`src/rtl/edge_event_arb_pkg.sv`:
```
// Shared FSM encoding and default channel count for the edge event arbiter.
package edge_event_arb_pkg;

   localparam int N_CH_DEFAULT = 4;

   typedef enum logic {
      IDLE  = 1'b0,
      OFFER = 1'b1
   } arb_state_e;

endpackage

```
`src/rtl/sync_edge_det.sv`:
```
// One channel: optional 2-flop synchronizer (EDGE_EVENT_ARB_SYNC_EN), delayed sample and edge detect.
// All flops reset to the idle level so reset release never fakes an edge.
module sync_edge_det #(
   parameter bit NEG = 1'b1
) (
   input  logic clk,
   input  logic rst_n,
   input  logic sig_in,
   output logic edge_out
);

   localparam logic IDLE_LVL = NEG;

   logic s;
   logic sig_dly_q, sig_dly_d;

`ifdef EDGE_EVENT_ARB_SYNC_EN
   logic sync1_q, sync1_d;
   logic sync2_q, sync2_d;

   always_comb begin
      sync1_d = sig_in;
      sync2_d = sync1_q;
   end

   always_ff @(posedge clk or negedge rst_n) begin
      if (!rst_n) begin
         sync1_q <= IDLE_LVL;
         sync2_q <= IDLE_LVL;
      end else begin
         sync1_q <= sync1_d;
         sync2_q <= sync2_d;
      end
   end

   assign s = sync2_q;
`else
   assign s = sig_in;
`endif

   always_comb sig_dly_d = s;

   always_ff @(posedge clk or negedge rst_n) begin
      if (!rst_n) sig_dly_q <= IDLE_LVL;
      else        sig_dly_q <= sig_dly_d;
   end

   assign edge_out = NEG ? (sig_dly_q & ~s) : (~sig_dly_q & s);

endmodule

```
`src/rtl/edge_event_arbiter.sv`:
```
// Edge event arbiter: per-channel edge capture, round-robin selection, valid/ready offer.
// Define EDGE_EVENT_ARB_SYNC_EN to synchronize sig inside each channel (2 extra cycles latency).
//   state | meaning
//   IDLE  | no event offered; loads the round-robin winner when anything is pending
//   OFFER | ev_valid high, ev_ch held until ev_ready
module edge_event_arbiter
   import edge_event_arb_pkg::*;
#(
   parameter int N_CH = N_CH_DEFAULT,
   parameter int NEG  = 1
) (
   input  logic                    clk,
   input  logic                    rst_n,
   input  logic [N_CH-1:0]         sig,
   input  logic [N_CH-1:0]         en,
   output logic                    ev_valid,
   input  logic                    ev_ready,
   output logic [$clog2(N_CH)-1:0] ev_ch,
   output logic [N_CH-1:0]         ev_overrun,
   input  logic                    clr_overrun
);

   localparam int CW = $clog2(N_CH);

   arb_state_e      state_q, state_d;
   logic            ev_valid_q, ev_valid_d;
   logic [CW-1:0]   ev_ch_q, ev_ch_d;
   logic [CW-1:0]   last_grant_q, last_grant_d;
   logic [N_CH-1:0] pending_q, pending_d;
   logic [N_CH-1:0] ev_overrun_q, ev_overrun_d;
   logic [N_CH-1:0] edge_det;
   logic [CW-1:0]   win;
   logic            found;
   int              cand;
   logic            offered;
   logic            accept;

   for (genvar i = 0; i < N_CH; i++) begin : g_ch
      sync_edge_det #(.NEG(NEG != 0)) u_det (
         .clk      (clk),
         .rst_n    (rst_n),
         .sig_in   (sig[i]),
         .edge_out (edge_det[i])
      );
   end

   // Search starts just above the last grant and wraps.
   always_comb begin
      win   = '0;
      found = 1'b0;
      cand  = 0;
      for (int k = 1; k <= N_CH; k++) begin
         cand = int'(last_grant_q) + k;
         if (cand >= N_CH) cand = cand - N_CH;
         if (!found && pending_q[CW'(cand)]) begin
            found = 1'b1;
            win   = CW'(cand);
         end
      end
   end

   // A new edge beats acceptance, and a set overrun beats the clear.
   always_comb begin
      pending_d    = pending_q;
      ev_overrun_d = clr_overrun ? '0 : ev_overrun_q;
      offered      = 1'b0;
      accept       = 1'b0;
      for (int j = 0; j < N_CH; j++) begin
         offered = (state_q == OFFER) && (ev_ch_q == CW'(j));
         accept  = offered && ev_ready;
         if (edge_det[CW'(j)] && en[CW'(j)]) begin
            pending_d[CW'(j)] = 1'b1;
            if (pending_q[CW'(j)] && !accept) ev_overrun_d[CW'(j)] = 1'b1;
         end else if (accept || (!en[CW'(j)] && !offered)) begin
            pending_d[CW'(j)] = 1'b0;
         end
      end
   end

   always_comb begin
      state_d      = state_q;
      ev_valid_d   = ev_valid_q;
      ev_ch_d      = ev_ch_q;
      last_grant_d = last_grant_q;
      case (state_q)
         IDLE: begin
            if (|pending_q) begin
               state_d    = OFFER;
               ev_valid_d = 1'b1;
               ev_ch_d    = win;
            end
         end
         OFFER: begin
            if (ev_ready) begin
               state_d      = IDLE;
               ev_valid_d   = 1'b0;
               last_grant_d = ev_ch_q;
            end
         end
         default: begin
            state_d    = IDLE;
            ev_valid_d = 1'b0;
         end
      endcase
   end

   always_ff @(posedge clk or negedge rst_n) begin
      if (!rst_n) begin
         state_q      <= IDLE;
         ev_valid_q   <= 1'b0;
         ev_ch_q      <= '0;
         last_grant_q <= CW'(N_CH - 1);
         pending_q    <= '0;
         ev_overrun_q <= '0;
      end else begin
         state_q      <= state_d;
         ev_valid_q   <= ev_valid_d;
         ev_ch_q      <= ev_ch_d;
         last_grant_q <= last_grant_d;
         pending_q    <= pending_d;
         ev_overrun_q <= ev_overrun_d;
      end
   end

   assign ev_valid   = ev_valid_q;
   assign ev_ch      = ev_ch_q;
   assign ev_overrun = ev_overrun_q;

endmodule
```
`config.mk`:
```
export PLATFORM = asap7
export DESIGN_NAME = edge_event_arbiter
export DESIGN_NICKNAME = d
export VERILOG_FILES = /design/src/rtl/edge_event_arb_pkg.sv /design/src/rtl/sync_edge_det.sv /design/src/rtl/edge_event_arbiter.sv
export SDC_FILE = /design/constraint.sdc
export NUM_CORES = 1
export LEC_CHECK = 0
export ABC_AREA = 1
export BUFFER_PORTS_ARGS = -buffer_cell BUFx2_ASAP7_75t_R
export CAP_MARGIN = 20
export CORE_MARGIN = 1
export CORE_UTILIZATION = 44
export CORNER = BC
export DETAILED_ROUTE_END_ITERATION = 8
export PLACE_DENSITY = 0.81
export SYNTH_ARGS = -nofsm -noshare
export SYNTH_HDL_FRONTEND = slang
export SYNTH_SLANG_ARGS = --single-unit
```
`constraint.sdc`:
```
# times in ps, capacitances in fF
create_clock -name clk -period 110 [get_ports clk]
set_input_delay 0 -clock clk [delete_from_list [all_inputs] [get_ports clk]]
set_output_delay 0 -clock clk [all_outputs]
set_load 0.5 [all_outputs]
```
==> flow_metrics.tcl, run 1 <==
set metrics [dict create \
    setup_tns_ps -10.6 \
    multi_input_area_um2 2.87 \
    ios 19 \
    pwr-share-comb_pct 50.6 \
    num_antenna_cells 0 \
    synth-async-reset-ratio_pct 100 \
    coreArea_um2 17.1 \
    place_congestion 0.458 \
    wirelength_um 134 \
    final_nets 115 \
    setup_slack_ps -6.08 \
    overflow 0 \
    synth_seq_area_share_pct 52.1 \
    grt_pass1_wl_um 223 \
    cts_max_level 1 \
    layout_worst_path_cycle_share_pct 106 \
    final_cell_mix "29 x BUFx2, 11 x INVx1, 11 x DFFASRHQNx1, 11 x TIEHIx1, 10 x OAI21x1" \
    cp_max_fo 5 \
    p_sw_share_pct 37.7 \
    criticalPathCategory "flop to flop" \
    dieArea_um2 39.3 \
    io_buffers 11 \
    grt_usage_pct 4.84 \
    drt_first_pass_iters 1 \
    die_h_um 6.27 \
    syn-cell-area_um2 8.00 \
    yosys_warnings 1 \
    required_ps 126 \
    drive_gt1_share_pct 45.1 \
    cp.arrival_ps 132 \
    irDropWorstVdd_mv 14.0 \
    synthCells 57 \
    setup.worst_path.start_class "flop" \
    tritoncts "done" \
    grt_pass1_vias 545 \
    max_cap_violations 0 \
    clock_sinks 11 \
    drv_slew 0 \
    ys_ff_latch 11 \
    cts_buffers 3 \
    clkPwrFrac_pct 16.2 \
    drc 0 \
    area_growth_syn_to_layout_pct 51.2 \
    ys.flop_type "DFFASRHQNx1" \
    cts-root-buf "BUFx2" \
    placed_area_um2 10.2 \
    vias 584 \
    clockBufferDepth 2 \
    tightest_slew_ps 40.4 \
    finClkSkew_ps 1.68 \
    slew_headroom_pct 87.4 \
    status "finished with violations" \
    rsz0062_at_grt "true" \
    hold_class "input port to flop" \
    grt_max_degree 12 \
    wl_m2_um 44 \
    setup_viol 5 \
    m4_length_um 14 \
    end_kind "flop" \
    path_clk_slew_ps 15 \
    seq_area_um2 4.17 \
    vias_per_cell 4.42 \
    p_per_area_mw_per_mm2 49800 \
    drtIter0Drc 0 \
    hold_violations 0 \
    max_freq_mhz 8610 \
    violations "setup timing" \
    whs_ps 3.77 \
    leakage_nw 5.40 \
    pre_cts_ws_ps -2.27 \
    rows 15 \
    ant_nets 0 \
    die_x_um 6.27 \
    pwr-share-seq_pct 33.2 \
    num-fill-cells 98 \
    start_util_pct 46.9 \
    power.internal_w 0.000375 \
    final_common_cell "BUFx2" \
    clk_latency_ps 29 \
    design_area_um2 12.1 \
    min_period_ps 116 \
    m3RoutedLength_um 68 \
    p_sw_w 0.000227 \
    wire_per_inst_um 1.02 \
    avgSynthCellArea_um2 0.140 \
    dpl.hpwl_um 96.2 \
    ys_types 15 \
]
per-layer routing:
layer | GRT usage, % | part of all wire [%] | vias to the layer above
M6 | 0 | 0 | 0
M3 | 9.66 | 51 | 30
M1 | - | - | 241
M7 | 0 | 0 | -
M2 | 9.35 | 33 | 304
M4 | 2.75 | 10 | 9
M5 | 2.12 | 5.2 | 0
power by group through the flow:
stage          Combinational (W)  Sequential, W  Clock [W]
2_1_floorplan           0.000153       0.000221          0
3_3_place_gp            0.000235       0.000203          0
3_5_place_dp            0.000237       0.000204          0
4_1_cts                 0.000272       0.000200  0.0000979
5_1_grt                 0.000319       0.000201   0.000102
6_report                0.000305       0.000200  0.0000974
through the flow:
step / power (W) / std cells / util, %
after floorplan: 0.000374 / 69 / -
after global placement: 0.000438 / 109 / 59.9
after detailed placement: 0.000440 / 109 / 59.9
after CTS: 0.000571 / 130 / 69.4
after global routing: 0.000623 / 132 / 70.9
final: 0.000602 / 132 / 70.9
area by class of cell:
cell class | count | area share, %
clock buffer | 4 | 2.41
inverter | 14 | 6.02
multi-input combinational | 27 | 23.7
sequential | 11 | 34.5
tap | 30 | 7.23
tie | 14 | 5.06
timing repair buffer | 32 | 21.1
final timing paths:
path                          start                      end  slack, ps  depth (start not counted)
min in group asynchronous     rst_n            ev_overrun[0]          5                          4
max reg2reg                 state_q                 ev_ch[0]         -6                          4
max                         state_q                 ev_ch[0]         -6                          4
min                        ev_ready          last_grant_q[0]          4                          4
max in group asynchronous     rst_n  g_ch[1].u_det.sig_dly_q         78                          4
min reg2reg                ev_valid                 ev_valid         38                          1
sequential cells by signal, summed over array words and instances, names as in the netlist:
signal	cells
last_grant_q	2
state_q	1
ev_valid	1
pending_q	2
ev_ch	1
ev_overrun	2
g_ch.u_det.sig_dly_q	2
cell usage after synthesis, types with 2 or more instances:
| cell type | number | share of area (%) |
|---|---|---|
| NAND2x1 | 6 | 6.6 |
| OA21x2 | 2 | 2.6 |
| NOR2x1 | 4 | 4.4 |
| NAND2x2 | 2 | 3.6 |
| INVx1 | 12 | 6.6 |
| OAI21x1 | 10 | 15 |
| BUFx2 | 3 | 2.7 |
| DFFASRHQNx1 | 11 | 52 |
logic make-up after synthesis:
logic type,Yosys count,share of synthesized area [%]
flip-flops,11,52.1
other,2,1.09
AND/OR/NAND/NOR,13,15.7
AO/OA/AOI/OAI,14,19.5
buffers and inverters,17,11.7
what timing repair did:
item                                    CTS  global route
pin swaps                                 2             2
endpoints found under the hold margin    21             0
setup buffers                             2             2
resized for setup                         1             2
endpoints found under the setup margin    7             9
hold buffers                             15             0
worst max-delay path, cell delays in order, from the launching register on:
cell and delay (ps):
DFFASRHQNx1 51, INVx4 13, AO21x2 21, NAND2x2 9, NAND2x2 7
Note: power is estimated with default switching activity, not from simulation.
==> run 2: changes to the inputs <==
--- a/config.mk
+++ b/config.mk
@@ -5,14 +5,12 @@
 export SDC_FILE = /design/constraint.sdc
 export NUM_CORES = 1
 export LEC_CHECK = 0
-export ABC_AREA = 1
 export BUFFER_PORTS_ARGS = -buffer_cell BUFx2_ASAP7_75t_R
-export CAP_MARGIN = 20
 export CORE_MARGIN = 1
 export CORE_UTILIZATION = 44
 export CORNER = BC
 export DETAILED_ROUTE_END_ITERATION = 8
-export PLACE_DENSITY = 0.81
+export PLACE_DENSITY = 0.82
 export SYNTH_ARGS = -nofsm -noshare
 export SYNTH_HDL_FRONTEND = slang
 export SYNTH_SLANG_ARGS = --single-unit
==> run 2 against run 1 <==
Effect of this change: the run still ends with setup timing unresolved; register-to-register slack worse by 9 ps; cell count is 3.8% lower; count of clock-buffer cells in the layout stayed put; die area is 3.3% lower; critical path type unchanged; critical endpoint is now pending_q[0]; largest cell class unchanged; highest routed layer unchanged.
==> flow_metrics.tcl, run 2 <==
set metrics [dict create \
    status "finished with violations" \
    violations "setup timing" \
    vias 669 \
    ff2ff_setup_slack_ps -16 \
    highest_layer "M5" \
    irDropWorstVdd_mv 13.9 \
    cts-root-buf "BUFx2" \
    setup_slack_ps -15.5 \
    io_buffers 11 \
    m3RoutedLength_um 83 \
    dpl.hpwl_um 116 \
    dieArea_um2 38.0 \
    hold_violations 0 \
    cts_buffers 3 \
    post-synth-top-count-cell "INVx1" \
    avgSynthCellArea_um2 0.139 \
    clkPwrFrac_pct 15.5 \
    ys_types 21 \
    design_area_um2 11.8 \
    rows 15 \
    pwr-share-comb_pct 51.5 \
    drt_first_pass_iters 2 \
    power.internal_w 0.000415 \
    setup.worst_path.start_class "flop" \
    ios 19 \
    wirelength_um 164 \
    cp_slowest_stage_delay_ps 49 \
    finClkSkew_ps 1.48 \
    clockBufferDepth 2 \
    p_sw_share_pct 34.7 \
    num_antenna_cells 0 \
    yosysTopAreaCell "DFFASRHQNx1" \
    layout_worst_path_cycle_share_pct 114 \
    cts_max_level 1 \
    clk_latency_ps 29 \
    setup_viol 10 \
    synth-async-reset-ratio_pct 100 \
    place_congestion 0.505 \
    die_x_um 6.16 \
    p_sw_w 0.000221 \
    min_period_ps 126 \
    p_per_area_mw_per_mm2 54100 \
    grt_pass1_vias 632 \
    drive_gt1_share_pct 50.5 \
    synth.area.top_cells "DFFASRHQNx1 55%, INVx1 6.9%, AND3x1 4.6%, AO32x1 3.1%, OA211x2 3.1%" \
    synthCells 55 \
    m4_length_um 17 \
    coreArea_um2 16.6 \
    clock_sinks 11 \
    area_growth_syn_to_layout_pct 54.1 \
    drc 0 \
    hold_class "input port to flop" \
    final_common_cell "BUFx2" \
    end_kind "flop" \
    required_ps 127 \
    final_cells 127 \
    whs_ps 2.73 \
    slew_headroom_pct 87.5 \
    crit_family "flip-flops" \
    slowest_stage "DFFASRHQNx1" \
    overflow 0 \
    critPathBufInv 2 \
    criticalPathCategory "flop to flop" \
    ys_ff_latch 11 \
    synth_top_area_share_pct 54.7 \
    max_cap_violations 0 \
    tightest_slew_ps 40.0 \
    grt_pass1_wl_um 276 \
    start_util_pct 45.9 \
    wl_m2_um 52 \
    drtIter0Drc 8 \
    setup_tns_ps -86.6 \
    grt_usage_pct 6.28 \
    rsz0062_at_grt "true" \
    die_h_um 6.16 \
    grt_max_degree 12 \
    synth_seq_area_share_pct 54.7 \
    leakage_nw 5.66 \
    wire_per_inst_um 1.29 \
    drv_slew 0 \
    ant_nets 0 \
    synthTopCellsByCount "12 x INVx1, 11 x DFFASRHQNx1, 4 x AND3x1" \
    path_clk_slew_ps 15 \
    tritoncts "done" \
    final_nets 110 \
    finalCoreUtilization_pct 70.7 \
    cp_cell_sequence "BUFx6f > INVx4 > AND4x2 > OR3x2" \
    max_freq_mhz 7970 \
    syn-cell-area_um2 7.63 \
    cp_max_fo 8 \
    cp.arrival_ps 142 \
    final_cell_mix "27 x BUFx2, 11 x INVx1, 11 x DFFASRHQNx1, 11 x TIEHIx1, 5 x BUFx6f" \
    ys.flop_type "DFFASRHQNx1" \
    vias_per_cell 5.27 \
    yosys_warnings 1 \
    pwr-share-seq_pct 33.0 \
    placed_area_um2 10.0 \
    dp_cells 108 \
]
## run 2: repair_timing
action | in CTS | in global routing
endpoints found under the hold margin | 18 | 0
cloned | 0 | 0
gates resized for setup | 4 | 3
hold buffers | 13 | 0
setup buffers | 2 | 0
pin swaps | 6 | 1
setup endpoints to repair | 8 | 10
## run 2: worst min-delay path: stages
cell,delay (ps)
BUFx2,12
AND3x1,13
AO32x1,20
## run 2: per-layer routing
metal	vias up	track usage, %
M7	-	0
M6	0	0
M5	0	3.28
M4	13	2.48
M3	63	13.1
M2	353	11.9
M1	240	-
## run 2: path summary, 6_finish.rpt
path | cells after the start | start | end
max | 4 | state_q | pending_q[0]
min | 3 | en[0] | ev_overrun[0]
max reg2reg | 4 | state_q | pending_q[0]
min reg2reg | 1 | ev_valid | ev_valid
max in group asynchronous | 4 | rst_n | g_ch[1].u_det.sig_dly_q
min in group asynchronous | 4 | rst_n | ev_overrun[0]
## run 2: final cells by class
cell class / instances / area, um^2
fill: 84 / 4.87
sequential: 11 / 4.17
timing repair buffer: 30 / 2.58
multi-input combinational: 23 / 2.45
tap: 30 / 0.875
inverter: 15 / 0.773
tie: 14 / 0.612
clock buffer: 4 / 0.292
## run 2: power by group through the flow
| stage | registers [W] | logic (W) | clock network (W) |
|---|---|---|---|
| after floorplan | 0.000216 | 0.000172 | 0 |
| after global placement | 0.000212 | 0.000249 | 0 |
| after detailed placement | 0.000213 | 0.000251 | 0 |
| after CTS | 0.000209 | 0.000299 | 0.0000989 |
| after global routing | 0.000212 | 0.000338 | 0.000104 |
| final | 0.000210 | 0.000328 | 0.0000982 |
## run 2: cell families after synthesis
group           after synthesis  share of synthesized area [%]
buf+inv                      19                           14.3
flops                        11                           54.7
compound gates                9                           12.6
other cells                   2                           1.15
simple gates                 14                           17.2
## run 2: stage by stage
step / power [W] / worst slack, ps
finish: 0.000635 / -15.5
global route: 0.000654 / -16.7
CTS: 0.000607 / -13.1
detailed placement: 0.000465 / -9.72
global placement: 0.000461 / -7.18
floorplan: 0.000387 / -9.46
==> run 3: changes to the inputs <==
--- a/config.mk
+++ b/config.mk
@@ -6,10 +6,13 @@
 export NUM_CORES = 1
 export LEC_CHECK = 0
 export BUFFER_PORTS_ARGS = -buffer_cell BUFx2_ASAP7_75t_R
+export CELL_PAD_IN_SITES_DETAIL_PLACEMENT = 1
+export CELL_PAD_IN_SITES_GLOBAL_PLACEMENT = 2
 export CORE_MARGIN = 1
-export CORE_UTILIZATION = 44
+export CORE_UTILIZATION = 28
 export CORNER = BC
 export DETAILED_ROUTE_END_ITERATION = 8
+export MAX_ROUTING_LAYER = M5
 export PLACE_DENSITY = 0.82
 export SYNTH_ARGS = -nofsm -noshare
 export SYNTH_HDL_FRONTEND = slang
==> run 3 against run 2 <==
Effect of this change: the run still ends with setup timing unresolved; clock power up 0.9%; cell count up 7.9%; worst setup slack better by 2.1 ps; power down 1.5%; clock skew about the same; combinational power down 2%; flip-flop and latch count unchanged; non-clock buffer count up 2; via count down 10%.
==> flow_metrics.tcl, run 3 (synthesis gave the netlist of run 2 again) <==
set metrics [dict create \
    slowest_stage "DFFASRHQNx1" \
    reg2reg_from "state_q" \
    ios 19 \
    start_util_pct 28.7 \
    violations "setup timing" \
    cts_buffers 3 \
    final_common_cell "BUFx2" \
    rows 19 \
    min_period_ps 123 \
    cts_max_level 1 \
    tightest_slew_ps 40.2 \
    grt_usage_pct 5.58 \
    layout_worst_path_cycle_share_pct 112 \
    finalCoreUtilization_pct 45.2 \
    place_congestion 0.476 \
    irDropWorstVdd_mv 16.6 \
    path_clk_slew_ps 15 \
    setup_viol 8 \
    setup_slack_ps -13.4 \
    dieArea_um2 52.1 \
    grt_pass1_wl_um 274 \
    r2r.worst_path.cells 4 \
    rsz0062_at_grt "true" \
    multi_input_area_um2 2.33 \
    clock_sinks 11 \
    ant_nets 0 \
    wire_per_inst_um 1.18 \
    hold_end "ev_valid" \
    coreArea_um2 26.6 \
    drv_slew 0 \
    cp_max_fo 4 \
    setup.worst_path.start_class "flop" \
    leakage_nw 5.66 \
    drc 0 \
    wirelength_um 162 \
    seq_area_um2 4.17 \
    final_cells 137 \
    m4_length_um 12 \
    cts-root-buf "BUFx2" \
    finClkSkew_ps 1.53 \
    wl_m2_um 61 \
    end_kind "primary output" \
    dp_cells 118 \
    vias 599 \
    num-fill-cells 197 \
    grt_max_degree 12 \
    grt_pass1_vias 646 \
    io_buffers 11 \
    critPathBufInv 4 \
    max_freq_mhz 8100 \
    pre_cts_ws_ps -8.95 \
    overflow 0 \
    drive_gt1_share_pct 49.5 \
    tritoncts "done" \
    cp.arrival_ps 123 \
    hold_path_startpoint "ev_ready" \
    drt_first_pass_iters 2 \
    m3RoutedLength_um 77 \
    die_x_um 7.22 \
    max_cap_violations 0 \
    holdPathStages 4 \
    final_nets 112 \
    clk_latency_ps 30 \
    crit_family "flip-flops" \
    ff2ff_setup_slack_ps -12 \
    hold_class "input port to flop" \
    vias_per_cell 4.37 \
    criticalPathCategory "flop to primary output" \
    clockBufferDepth 2 \
    cp_cell_sequence "BUFx6f > INVx4 > BUFx6f > BUFx6f" \
    final_cell_mix "28 x BUFx2, 11 x INVx1, 11 x DFFASRHQNx1, 11 x TIEHIx1, 5 x BUFx6f" \
    r2r_end "pending_q[0]" \
    cp_slowest_stage_delay_ps 46 \
    p_per_area_mw_per_mm2 52000 \
    area_growth_syn_to_layout_pct 57.8 \
    dpl.hpwl_um 116 \
    die_h_um 7.22 \
    whs_ps 3.86 \
    hold_violations 0 \
    slew_headroom_pct 87.4 \
    required_ps 110 \
    design_area_um2 12.0 \
    num_antenna_cells 0 \
    placed_area_um2 10.4 \
    status "finished with violations" \
    drtIter0Drc 37 \
    cpMostUsedCell "BUFx6f" \
]
## run 3: cell types whose count changed in the layout (fill, tap and decap cells not counted)
| cell | delta |
|---|---|
| BUFx3 | +1 |
| NOR2x1 | +1 |
| NAND2x1 | +1 |
| NOR2x2 | -1 |
| BUFx2 | +1 |
| NAND2x2 | -1 |
## run 3: metrics by stage
step           total power (W)  setup TNS, ps
2_1_floorplan         0.000387          -11.8
3_5_place_dp          0.000475          -24.6
6_report              0.000626          -60.2
4_1_cts               0.000610          -56.2
5_1_grt               0.000650          -80.8
3_3_place_gp          0.000472          -21.3
## run 3: how the worst max path moves through the flow
stage,start,endpoint,slack (ps),depth (start not counted)
2_1_floorplan,ev_ch[0],pending_q[1],-9,3
3_3_place_gp,state_q,pending_q[0],-8,4
3_5_place_dp,state_q,pending_q[0],-9,4
4_1_cts,ev_ch[0],ev_ch[0],-14,4
5_1_grt,ev_ch[0],ev_ch[0],-19,4
6_report,ev_ch[0],ev_ch[0],-13,4
## run 3: worst min-delay path: stages
cell     delay, ps
BUFx2           10
BUFx2           14
AND2x4          16
AOI21x1          6
## run 3: routing by layer
layer / track usage [%] / up-vias / part of all wire, %
M6: - / 0 / 0
M7: - / - / 0
M1: - / 244 / -
M5: 2.93 / 0 / 6.8
M2: 8.38 / 312 / 38
M3: 8.26 / 29 / 48
M4: 1.56 / 14 / 7.4
## run 3: area by class of cell
type | instances | share of cell area (%)
flip-flops and latches | 11 | 34.7
repair buffers | 32 | 22.8
clock buffers | 4 | 2.42
multi-input cells | 23 | 19.4
well taps | 38 | 9.21
tie cells | 14 | 5.09
inverters | 15 | 6.42
## run 3: power breakdown
group | total (W) | internal [W] | switching, W
Combinational | 0.000320 | 0.000189 | 0.000131
Clock | 0.0000991 | 0.0000482 | 0.0000509
Sequential | 0.000207 | 0.000179 | 0.0000282
## run 3: timing repair
| item | CTS | global route |
|---|---|---|
| setup buffers | 1 | 0 |
| setup endpoints to repair | 6 | 9 |
| gates resized for setup | 3 | 2 |
| hold buffers | 14 | 0 |
| hold endpoints to repair | 18 | 0 |
| pin swaps | 4 | 0 |
